$ cat src/rtl/inv_mix_col.sv
// ---------------------------------------------------------------------------
// inv_mix_col
//   Iterative AES InvMixColumns over one 128-bit state. The state is
//   captured on accept, then transformed one column per clock (columns 0..3)
//   and held in the output register until the downstream consumer takes it.
//
// Ports
//   clk        sole clock, rising edge
//   rst        asynchronous active-high reset
//   in_valid   din carries a state to transform
//   in_ready   block can accept a state (IDLE only)
//   din[127:0] input state; column c = din[127-32c -: 32], byte r of a
//              column at [127-32c-8r -: 8]
//   out_valid  dout holds a completed result (DONE only)
//   out_ready  downstream accepts dout
//   dout[127:0] InvMixColumns result, same byte layout as din
// ---------------------------------------------------------------------------
module inv_mix_col (
    input  logic         clk,
    input  logic         rst,
    input  logic         in_valid,
    output logic         in_ready,
    input  logic [127:0] din,
    output logic         out_valid,
    input  logic         out_ready,
    output logic [127:0] dout
);

    typedef enum logic [1:0] {
        IDLE = 2'd0,
        CALC = 2'd1,
        DONE = 2'd2
    } state_t;

    state_t         state_r;
    state_t         state_s;
    logic [1:0]     cnt_r;
    logic [127:0]   src_r;
    logic [127:0]   dout_r;
    logic           out_valid_r;
    logic           in_ready_r;

    logic           accept_s;
    logic [31:0]    col_in_s;
    logic [31:0]    col_out_s;

    // ---------------------------------------------------------------------
    // GF(2^8) helpers, reduction polynomial 0x11B. All constant multiplies
    // are composed from the x2/x4/x8 chain so results stay 8 bits wide.
    // ---------------------------------------------------------------------
    function automatic logic [7:0] xtime(input logic [7:0] a);
        xtime = {a[6:0], 1'b0} ^ (a[7] ? 8'h1b : 8'h00);
    endfunction

    function automatic logic [7:0] mul_09(input logic [7:0] a);
        logic [7:0] x2;
        logic [7:0] x4;
        logic [7:0] x8;
        x2 = xtime(a);
        x4 = xtime(x2);
        x8 = xtime(x4);
        mul_09 = x8 ^ a;
    endfunction

    function automatic logic [7:0] mul_0b(input logic [7:0] a);
        logic [7:0] x2;
        logic [7:0] x4;
        logic [7:0] x8;
        x2 = xtime(a);
        x4 = xtime(x2);
        x8 = xtime(x4);
        mul_0b = x8 ^ x2 ^ a;
    endfunction

    function automatic logic [7:0] mul_0d(input logic [7:0] a);
        logic [7:0] x2;
        logic [7:0] x4;
        logic [7:0] x8;
        x2 = xtime(a);
        x4 = xtime(x2);
        x8 = xtime(x4);
        mul_0d = x8 ^ x4 ^ a;
    endfunction

    function automatic logic [7:0] mul_0e(input logic [7:0] a);
        logic [7:0] x2;
        logic [7:0] x4;
        logic [7:0] x8;
        x2 = xtime(a);
        x4 = xtime(x2);
        x8 = xtime(x4);
        mul_0e = x8 ^ x4 ^ x2;
    endfunction

    // One column: a0 is the most significant byte of the 32-bit word.
    function automatic logic [31:0] inv_col(input logic [31:0] c);
        logic [7:0] a0;
        logic [7:0] a1;
        logic [7:0] a2;
        logic [7:0] a3;
        logic [7:0] b0;
        logic [7:0] b1;
        logic [7:0] b2;
        logic [7:0] b3;
        a0 = c[31:24];
        a1 = c[23:16];
        a2 = c[15:8];
        a3 = c[7:0];
        b0 = mul_0e(a0) ^ mul_0b(a1) ^ mul_0d(a2) ^ mul_09(a3);
        b1 = mul_09(a0) ^ mul_0e(a1) ^ mul_0b(a2) ^ mul_0d(a3);
        b2 = mul_0d(a0) ^ mul_09(a1) ^ mul_0e(a2) ^ mul_0b(a3);
        b3 = mul_0b(a0) ^ mul_0d(a1) ^ mul_09(a2) ^ mul_0e(a3);
        inv_col = {b0, b1, b2, b3};
    endfunction

    // Handshake decode: a state is taken only while sitting in IDLE.
    always_comb begin
        accept_s = in_valid & (state_r == IDLE);
    end

    // FSM state register.
    always_ff @(posedge clk or posedge rst) begin
        if (rst) begin
            state_r <= IDLE;
        end else begin
            state_r <= state_s;
        end
    end

    // FSM next-state logic.
    always_comb begin
        state_s = state_r;
        case (state_r)
            IDLE: begin
                if (accept_s) begin
                    state_s = CALC;
                end else begin
                    state_s = IDLE;
                end
            end
            CALC: begin
                if (cnt_r == 2'd3) begin
                    state_s = DONE;
                end else begin
                    state_s = CALC;
                end
            end
            DONE: begin
                if (out_ready) begin
                    state_s = IDLE;
                end else begin
                    state_s = DONE;
                end
            end
            default: begin
                state_s = IDLE;
            end
        endcase
    end

    // Select the source column addressed by the column counter.
    always_comb begin
        col_in_s = 32'h0000_0000;
        case (cnt_r)
            2'd0:    col_in_s = src_r[127:96];
            2'd1:    col_in_s = src_r[95:64];
            2'd2:    col_in_s = src_r[63:32];
            2'd3:    col_in_s = src_r[31:0];
            default: col_in_s = 32'h0000_0000;
        endcase
    end

    // Column transform for the currently addressed column.
    always_comb begin
        col_out_s = inv_col(col_in_s);
    end

    // Source capture, column counter and result assembly.
    always_ff @(posedge clk or posedge rst) begin
        if (rst) begin
            src_r  <= 128'h0;
            cnt_r  <= 2'd0;
            dout_r <= 128'h0;
        end else if (accept_s) begin
            // src_r is frozen afterwards, so later din activity is harmless
            src_r <= din;
            cnt_r <= 2'd0;
        end else if (state_r == CALC) begin
            // counter wraps to 0 after column 3, but the FSM leaves CALC then
            cnt_r <= cnt_r + 2'd1;
            case (cnt_r)
                2'd0:    dout_r[127:96] <= col_out_s;
                2'd1:    dout_r[95:64]  <= col_out_s;
                2'd2:    dout_r[63:32]  <= col_out_s;
                2'd3:    dout_r[31:0]   <= col_out_s;
                default: dout_r         <= dout_r;
            endcase
        end
    end

    // Handshake flags registered from the next state so they are glitch-free
    // and mutually exclusive by construction.
    always_ff @(posedge clk or posedge rst) begin
        if (rst) begin
            out_valid_r <= 1'b0;
            in_ready_r  <= 1'b1;
        end else begin
            out_valid_r <= (state_s == DONE);
            in_ready_r  <= (state_s == IDLE);
        end
    end

    assign in_ready  = in_ready_r;
    assign out_valid = out_valid_r;
    assign dout      = dout_r;

endmodule

$ cat config.mk
export PLATFORM = asap7
export DESIGN_NAME = inv_mix_col
export DESIGN_NICKNAME = d
export VERILOG_FILES = /design/src/rtl/inv_mix_col.sv
export SDC_FILE = /design/constraint.sdc
export NUM_CORES = 1
export LEC_CHECK = 0
export BUFFER_PORTS_ARGS = -buffer_cell BUFx4_ASAP7_75t_R
export CAP_MARGIN = 10
export CORE_MARGIN = 1
export CORE_UTILIZATION = 40
export CORNER = BC
export CTS_CLUSTER_SIZE = 16
export DETAILED_ROUTE_END_ITERATION = 10
export HOLD_SLACK_MARGIN = 3.0
export PLACE_DENSITY = 0.73
export SETUP_SLACK_MARGIN = 2.0
export SLEW_MARGIN = 20
export SYNTH_ARGS = -nofsm -noshare
export SYNTH_HDL_FRONTEND = slang
export SYNTH_SLANG_ARGS = --single-unit
$ cat constraint.sdc
# times in ps, capacitances in fF
create_clock -name clk -period 1154 [get_ports clk]
set_input_delay 346.2 -clock clk [delete_from_list [all_inputs] [get_ports clk]]
set_output_delay 346.2 -clock clk [all_outputs]
set_load 0.5 [all_outputs]
Word level (Yosys, flattened, before mapping)
Cells that the tools add are included.
{"block": "word_totals", "reg_bits": 262}
{"block": "op_classes", "n_addsub": 1, "n_eq_ne": 6, "mux": 19, "bitwise": 50, "n_reduce_logical": 8}
{"operator": "bitwise XOR 8 bit", "n": 38}
{"operator": "one-hot mux 32 bit (4 select lines)", "n": 1}
{"operator": "bitwise XOR 8 x 5 -> 8 bit", "n": 10}
{"operator": "two-way mux 5 bit", "n": 12}
{"operator": "AND reduction 3 bit", "n": 4}
{"operator": "equality test 2 bit (second input constant)", "n": 4}
{"operator": "two-way mux 2 bit", "n": 4}
{"operator": "zero test 2 bit", "n": 3}
{"operator": "one-hot mux 2 bit (3 select lines)", "n": 1}
{"operator": "equality test 2 x 1 -> 1 bit (second input constant)", "n": 2}
{"operator": "adder 2 x 1 -> 2 bit (second input constant)", "n": 1}
{"operator": "nonzero test 2 bit", "n": 1}
{"operator": "bitwise AND 1 bit", "n": 1}
{"operator": "two-way mux 1 bit", "n": 1}
{"operator": "inverter 1 bit", "n": 1}

Depth between registers and ports, before layout
Gate-level depths: netlist (run 1).
{"block": "depth", "word_depth": 13, "ltp_mapped": 13, "depth_no_buf": 9}

Least setup slack after synthesis (run 1)
Ideal clock, no wire load.
{"block": "synth_path", "path_type": "input -> register", "from": "in in_valid", "to": "reg src_r[71]", "setup_time_ps": 14.7, "t_arrival_ps": 462.1, "setup_slack_ps": 677.3, "stages": 7, "n_path_buf": 3, "cell_sequence": "INVx1 OR3x1 BUFx2 BUFx2 BUFx2 NAND2x1 OA21x2"}
{"block": "synth_via", "elab_chain_len": 1}
{"item": "start: declaration", "line_no": "21", "rtl": "input logic in_valid,"}
{"item": "bitwise AND 1 bit", "line_no": "118", "rtl": "accept_s = in_valid & (state_r == IDLE);"}
{"item": "end signal: assignment", "line_no": "186", "rtl": "src_r <= din;"}
{"item": "end: declaration", "line_no": "38", "rtl": "logic [127:0] src_r;"}
No other way between the ends.
A chain may end at the register's enable or synchronous reset.

Worst setup path in the final report (run 1)
{"block": "layout_path", "from": "in in_valid", "to": "reg src_r[3]"}
Same word-level chain as after synthesis.

==> metrics.cfg, run 1 <==
[synth]
synthCells=1546
syn_area_um2=235
yosys.area.top_type_share_pct=42.1
synth.distinct_cells=37
syn_area_per_cell_um2=0.152
yosysWarnings=1
synth_seq_cells=261
yosysTopAreaCell=DFFASRHQNx1
yosysSeqAreaShare_pct=42.1
synthTopCellsByArea=DFFASRHQNx1 (42%), XNOR2x2 (10%), NAND2x1 (9.0%), OA21x2 (8.7%), AO211x2 (4.1%)

[critical_path]
crit_chain=BUFx4, INVx1, OR3x4, BUFx6f, NAND2x1, OA21x2
arrival_ps=652
cp-start-kind=input port
worstPathRequired_ps=1205
endpoint_kind=flip-flop
crit_fanout=112
cp_slowest_cell=BUFx6f
critPathKind=in -> reg
timing.critical_path.slowest_cell_delay_ps=57

[clock_network]
cts_buffers=20
cts.htree.levels=1
hold_buffers=0
cts_tree=done
ctsLongestPathBuffers=3
clk_pin_slew_ps=12
worstSkewPairLatency_ps=72
cts_resized=0
cts_num_sinks=261
cts.root.buffer_cell=BUFx8
postCtsSetupRepairBufs=0

[global_routing]
grt_start_max_net_pins=113
gr-total-overflow=0
grt_pass1_wl_um=8120
grt_use_total_pct=9.22
grt_pass1_vias=14105

[detailed_routing]
dr_total_vias=15374
drt-pass1-iter-count=4
via_per_inst=7.02
antenna_left=0
drt_drc_violations_left=0
post_drt_wl_per_cell_um=2.43
drt_wl_total_um=5330
first_iter_violations=317

[sta]
rsz0062_at_grt=no
fin_crit_ps=601
drv_slew=0
setup_violations=0
finalHoldViolCount=0
tightest_slew_ps=284
slew_headroom_pct=11.2
setup_tns_ps=0
final.setup.worst_slack_ps=553
max_freq_mhz=1660
clock_skew_ps=10.1
fin_crit_sh_pct=52.1

[hold_path]
hp-class=reg -> reg

[layout]
nFillCells=2680
areaGrowthSynthToFinish_pct=18.7
drive_gt1_share_pct=44.2
multi_input_area_um2=120
regArea_um2=98.9
antennaDiodeCount=0
nNetsFinal=2145

[floorplanning]
dieArea_um2=688
start_util_pct=40.4
die_y_um=26.2
num_io_pins=262
rows=89
core_area_um2=581
dieWidth_um=26.2

[run_status]
status=finished clean

[placed_design]
gp_congestion=0.587
hpwl_um=4070
portBuffers=261
pre_cts_ws_ps=538

[flow_run]
maxCapViolCount=0

==> cells in the mapped netlist (all sizes together) <==
cell / n
XOR2: 26
AO21: 9
NAND3: 1
OR4: 6
OR3: 13
AOI22: 1
AND2: 105
TIEHI: 1
AND3: 8
OA211: 56
OA31: 8
XNOR2: 154
OA21: 199
NOR3: 7
DFFASRHQN: 261
NOR2: 26
BUF: 88
NAND2: 242
OR2: 9
AO211: 41
OAI21: 6
INV: 176
AOI211: 24
AND4: 10
AO221: 1
AOI221: 9
AOI21: 57
OAI22: 2
==> worst max-delay path, delay by kind of cell <==
family,cells,cell delay (ps)
buffers and inverters,3,78
and+or+nand+nor,2,88
AOI/OAI and AO/OA,1,20
==> per-stage QoR <==
stage | instances | cell area (um2) | utilization [%] | hold WS, ps
floorplan | 1806 | 246 | - | 43.5
global placement | 2167 | 271 | 46.7 | 45.6
detailed placement | 2167 | 271 | 46.7 | 45.7
CTS | 2189 | 278 | 47.8 | 46.8
global route | 2191 | 279 | 47.9 | 48.8
finish | 2191 | 279 | 47.9 | 46.1
==> sequential cells by signal, indices dropped and copies added, names as in the netlist <==
name / count
cnt_r: 2
dout: 128
in_ready: 1
out_valid: 1
src_r: 128
state_r: 1
==> layout by cell type (no fill, tap or decap), types with 2 or more instances in the layout <==
| master | instances |
|---|---|
| AO211x2 | 41 |
| BUFx4 | 261 |
| BUFx16f | 19 |
| AOI211x1 | 24 |
| OR3x1 | 12 |
| OR4x1 | 6 |
| XOR2x2 | 26 |
| INVx3 | 2 |
| OA211x2 | 56 |
| OR2x2 | 9 |
| AND4x1 | 10 |
| XNOR2x2 | 146 |
| BUFx8 | 3 |
| AOI21x1 | 57 |
| NOR2x1 | 26 |
| XNOR2x1 | 8 |
| BUFx6f | 4 |
| OA31x2 | 8 |
| BUFx3 | 6 |
| INVx1 | 173 |
| DFFASRHQNx1 | 261 |
| AND2x2 | 104 |
| AOI221x1 | 9 |
| OAI22x1 | 2 |
| NOR3x1 | 7 |
| AO21x1 | 9 |
| NAND2x1 | 241 |
| OA21x2 | 199 |
| TIEHIx1 | 261 |
| AND3x1 | 8 |
| OAI21x1 | 6 |
==> layout make-up <==
type                    count  area share, %
clock buffers              20           2.15
clock inverters             2          0.251
inverters                 176           2.81
multi-input cells        1020           43.1
flip-flops and latches    261           35.5
well taps                 178           1.86
tie cells                 261           4.10
repair buffers            273           10.2
==> kinds of logic (layout without fill, tap and decap cells) <==
logic type	Yosys count	in the layout	synth area share, %
buffers and inverters	264	471	6.65
xor gates and xnor gates	180	180	12.3
and+or+nand+nor	427	427	16.3
AOI/OAI and AO/OA	413	413	22.5
DFF	261	261	42.1
other	1	261	0.0186
==> per-layer routing <==
layer,global-route usage [%],vias up,wire [um]
M7,0,-,0
M6,0,0,0
M5,1.90,0,172
M4,2.22,137,520
M3,18.8,934,2610
M2,22.0,8642,2030
M1,-,5661,-
==> worst paths after layout <==
check / startpoint / cells past startpoint / slack (ps) / endpoint
max: in_valid / 6 / 553 / src_r[3]$_DFFE_PP0P_
min: dout[12]$_DFFE_PP0P_ / 1 / 46 / dout[12]$_DFFE_PP0P_
max reg2reg: cnt_r[1]$_DFFE_PP0P_ / 10 / 659 / dout[84]$_DFFE_PP0P_
min reg2reg: dout[12]$_DFFE_PP0P_ / 1 / 46 / dout[12]$_DFFE_PP0P_
max in group asynchronous: rst / 4 / 709 / in_ready$_DFF_PP1_
min in group asynchronous: rst / 2 / 304 / src_r[34]$_DFFE_PP0P_
Power of run 1 is not shown: default switching activity piles up to over one toggle a cycle in this logic, so the estimate is an artifact.
==> inputs of run 2 (changes only) <==
ABC_AREA = 1   (was not set)
clock period = 625 ps   (was 1154 ps; I/O delays follow)
==> run 2 against run 1 <==
Hold slack got worse by 7.5 ps. Sequential cell count unchanged. Clock-buffer cell count increased by 1. Synthesized cell count increased by 18%. Critical path type is now reg -> reg. Critical path depth increased by 8. Setup slack got worse by 400 ps. Final cell count increased by 16%. Utilization shrank 0.20 points. Highest routed layer unchanged. Via count up 11%.
==> metrics.cfg, run 2 <==
[layout]
final_cell_mix=NAND2x1 (282), INVx1 (266), DFFASRHQNx1 (261), TIEHIx1 (261), BUFx4 (261)
final_cells=2544
regArea_um2=98.9
drive_gt1_share_pct=29.4
areaGrowthSynthToFinish_pct=18.4
nFillCells=3089
multi_input_area_um2=137
antennaDiodeCount=0
nNetsFinal=2443
final_common_cell=NAND2x1

[clock_network]
cts_tree=done
cts_resized=0
cts.htree.levels=1
hold_buffers=0
cts_num_sinks=261
ctsLongestPathBuffers=3
worstSkewPairLatency_ps=70
clk_pin_slew_ps=11
postCtsSetupRepairBufs=0
cts.root.buffer_cell=BUFx8
cts_buffers=20

[synth]
synthMostInstantiatedCell=NAND2x1
syn_area_per_cell_um2=0.140
synth.distinct_cells=36
synthCells=1826
yosys.area.top_type_share_pct=38.8
syn_area_um2=255
yosysWarnings=1
yosysTopAreaCell=DFFASRHQNx1
synthTopCellsByArea=DFFASRHQNx1 (39%), XOR2x2 (11%), NAND2x1 (9.7%), NOR2x1 (6.1%), AOI21x1 (5.4%)
synth_seq_cells=261
yosys-top-cells-count=NAND2x1 (282), INVx1 (267), DFFASRHQNx1 (261)
ys.flop_type=DFFASRHQNx1
yosysSeqAreaShare_pct=38.8
synthArstFlopShare_pct=100

[floorplanning]
dieWidth_um=27.2
core_area_um2=632
num_io_pins=262
dieArea_um2=742
start_util_pct=40.3
rows=93
die_y_um=27.2

[hold_path]
hp-class=reg -> reg
min_from=dout[78]$_DFFE_PP0P_

[detailed_routing]
drt_wl_total_um=5900
dr_total_vias=17129
antenna_left=0
drt-pass1-iter-count=3
via_per_inst=6.73
drt_drc_violations_left=0
first_iter_violations=320
post_drt_wl_per_cell_um=2.32

[run_status]
status=finished clean

[sta]
fin_crit_sh_pct=75.8
setup_tns_ps=0
fin_crit_ps=474
drv_slew=0
clock_skew_ps=9.13
rsz0062_at_grt=no
setup_violations=0
max_freq_mhz=2110
slew_headroom_pct=39.7
finalHoldViolCount=0
tightest_slew_ps=193

[critical_path]
endpoint_kind=flip-flop
critPathKind=reg -> reg
reg2reg_from=cnt_r[0]$_DFFE_PP0P_
worstPathRequired_ps=676
startpoint=cnt_r[0]$_DFFE_PP0P_
cp-start-kind=flip-flop
crit_fanout=28
arrival_ps=525

[placed_design]
gp_congestion=0.591
placedCellCount=2521
portBuffers=261
hpwl_um=4690

[global_routing]
grt_pass1_vias=15749
gr-total-overflow=0
grt_pass1_wl_um=8940
grt_start_max_net_pins=98
grt_use_total_pct=9.53

[flow_run]
maxCapViolCount=0

## run 2: cell types whose count changed after synthesis, sizes merged, moves of 56 or more
cell	previous run	this run
AOI21	57	117
OA211	56	0
OA21	199	133
OAI21	6	83
XNOR2	154	14
XOR2	26	191
AND2	105	7
AO21	9	82
NAND2	242	300
NOR2	26	192
INV	176	274
## run 2: path summary, 6_finish.rpt
path / endpoint / slack [ps] / cells past startpoint
setup reg to reg: dout[117]$_DFFE_PP0P_ / 151 / 14
hold reg to reg: dout[78]$_DFFE_PP0P_ / 39 / 1
min in group asynchronous: dout[5]$_DFFE_PP0P_ / 135 / 2
hold / removal: dout[78]$_DFFE_PP0P_ / 39 / 1
max in group asynchronous: dout[102]$_DFFE_PP0P_ / 341 / 4
setup / recovery: dout[117]$_DFFE_PP0P_ / 151 / 14
## run 2: cell type report
class	instances	area share (%)
Multi-Input combinational cell	1213	45.4
Inverter	274	4.06
Clock buffer	21	2.09
Tap cell	233	2.25
Clock inverter	1	0.106
Tie cell	261	3.78
Sequential cell	261	32.8
Timing Repair Buffer	280	9.54
## run 2: critical path: stages (launching register included)
cell and delay [ps]:
DFFASRHQNx1 72, BUFx3 50, INVx8 26, NOR2x2 51
AOI22x1 30, NAND2x1 30, NAND2x1 28, AOI21x1 24
NOR2x2 19, XOR2x2 29, XOR2x2 26, INVx1 8
AOI21x1 19, OAI21x1 11, NAND2x1 12
## run 2: kinds of logic (layout without fill, tap and decap cells)
family | after synthesis | count (layout) | synth area share, %
AND/OR/NAND/NOR | 548 | 548 | 20.8
AO/OA/AOI/OAI | 460 | 460 | 19.9
other | 1 | 261 | 0.0172
XOR/XNOR | 205 | 205 | 13.0
flip-flops | 261 | 261 | 38.8
buffers and inverters | 351 | 576 | 7.44
## run 2: metrics by stage
stage / hold WS (ps) / util (%) / setup slack (ps) / cell area (um2)
floorplan: 36.9 / - / 96.4 / 266
finish: 38.7 / 47.7 / 151 / 302
global route: 40.5 / 47.7 / 137 / 302
detailed placement: 38.9 / 46.6 / 162 / 295
CTS: 39.1 / 47.7 / 154 / 301
global placement: 38.4 / 46.6 / 170 / 295
## run 2: metal layers
layer	track usage, %	up-vias	routed length, um
M1	-	6362	-
M2	23.1	9587	2240
M3	19.6	1030	2930
M4	2.10	150	571
M5	1.53	0	157
M6	0	0	0
M7	0	-	0
Power of run 2 is left out for the same reason.
==> inputs of run 3 (changes only) <==
clock period = 450 ps   (was 625 ps; I/O delays follow)
==> run 3 against run 2 <==
Register-to-register slack lost 110 ps. Fmax rose by 15%. Die area did not move. Critical endpoint is now dout[97]$_DFFE_PP0P_. Final cell count rose by 0.63%. Largest cell class unchanged. Global-route usage about the same. Critical path type unchanged.
==> metrics.cfg, run 3 (synthesis gave the netlist of run 2 again) <==
[run_status]
status=finished clean

[critical_path]
endpoint_kind=flip-flop
crit_fanout=18
cp-start-kind=flip-flop
arrival_ps=471
r2r_cells=12
worstPathRequired_ps=508
critPathKind=reg -> reg

[detailed_routing]
first_iter_violations=373
via_per_inst=6.74
drt_drc_violations_left=0
dr_total_vias=17242
drt_wl_total_um=5950
antenna_left=0
post_drt_wl_per_cell_um=2.33
drt-pass1-iter-count=4

[sta]
setup_violations=0
rsz0062_at_grt=no
fin_crit_sh_pct=91.8
drv_slew=0
max_freq_mhz=2420
fin_crit_ps=413
slew_headroom_pct=47.9
clock_skew_ps=9.37
finalHoldViolCount=0
setup_tns_ps=0
tightest_slew_ps=167

[layout]
antennaDiodeCount=0
areaGrowthSynthToFinish_pct=19.0
nNetsFinal=2458
nFillCells=3100
final_common_cell=NAND2x1
final_cells=2560
final_cell_mix=NAND2x1 (282), INVx1 (266), DFFASRHQNx1 (261), TIEHIx1 (261), BUFx4 (261)
regArea_um2=98.9
multi_input_area_um2=137
drive_gt1_share_pct=29.9

[placed_design]
portBuffers=261
placedCellCount=2537
gp_congestion=0.591
hpwl_um=4800

[floorplanning]
start_util_pct=40.3
num_io_pins=262
rows=93
dieWidth_um=27.2
core_area_um2=632
dieArea_um2=742
die_y_um=27.2

[flow_run]
maxCapViolCount=0

[clock_network]
worstSkewPairLatency_ps=71
ctsLongestPathBuffers=3
clk_pin_slew_ps=11
cts.root.buffer_cell=BUFx8
postCtsSetupRepairBufs=0
cts_buffers=20
hold_buffers=0
cts_num_sinks=261
cts_resized=0
cts_tree=done
cts.htree.levels=1

[global_routing]
grt_pass1_vias=15679
grt_pass1_wl_um=8950
gr-total-overflow=0
grt_start_max_net_pins=66
grt_use_total_pct=9.57

[hold_path]
hp-class=reg -> reg
holdPathStages=1

==> run 3: cell type report <==
cell class                 count  area share [%]
multi-input combinational   1213            45.1
sequential                   261            32.6
timing repair buffer         295            9.98
inverter                     274            4.04
tie                          261            3.76
tap                          233            2.24
clock buffer                  22            2.10
clock inverter                 1           0.115
==> run 3: metal layers <==
metal / wire [um] / up-vias / GRT usage (%)
M1: - / 6395 / -
M2: 2310 / 9661 / 23.5
M3: 2900 / 1036 / 19.5
M4: 566 / 150 / 2.04
M5: 176 / 0 / 1.68
M6: 0 / 0 / 0
M7: 0 / - / 0
==> run 3: worst max-delay path: stages (launching register included) <==
cell and delay, ps:
DFFASRHQNx1 74, NOR2x2 52, BUFx6f 31, AOI21x1 13, AOI21x1 33, NAND2x1 36
AOI21x1 15, OAI21x1 22, NAND2x2 13, XOR2x2 27, XOR2x2 33, NOR2x1 10
AO21x2 22
==> run 3: path summary, 6_finish.rpt <==
path / startpoint / end / slack, ps
setup / recovery: cnt_r[1]$_DFFE_PP0P_ / dout[97]$_DFFE_PP0P_ / 37
hold / removal: dout[110]$_DFFE_PP0P_ / dout[110]$_DFFE_PP0P_ / 39
setup reg to reg: cnt_r[1]$_DFFE_PP0P_ / dout[97]$_DFFE_PP0P_ / 37
hold reg to reg: dout[110]$_DFFE_PP0P_ / dout[110]$_DFFE_PP0P_ / 39
max in group asynchronous: rst / dout[99]$_DFFE_PP0P_ / 244
min in group asynchronous: rst / dout[69]$_DFFE_PP0P_ / 81
==> run 3: through the flow <==
| step | cell area, um2 | hold slack [ps] | setup WS [ps] | util [%] |
|---|---|---|---|---|
| floorplan | 266 | 36.9 | 85.6 | - |
| global placement | 297 | 38.3 | 51.7 | 46.9 |
| detailed placement | 297 | 39.0 | 48.3 | 46.9 |
| CTS | 303 | 39.2 | 44.8 | 48.0 |
| global route | 303 | 40.0 | 27.4 | 48.0 |
| finish | 303 | 38.7 | 36.8 | 48.0 |
Power of run 3 is left out for the same reason.
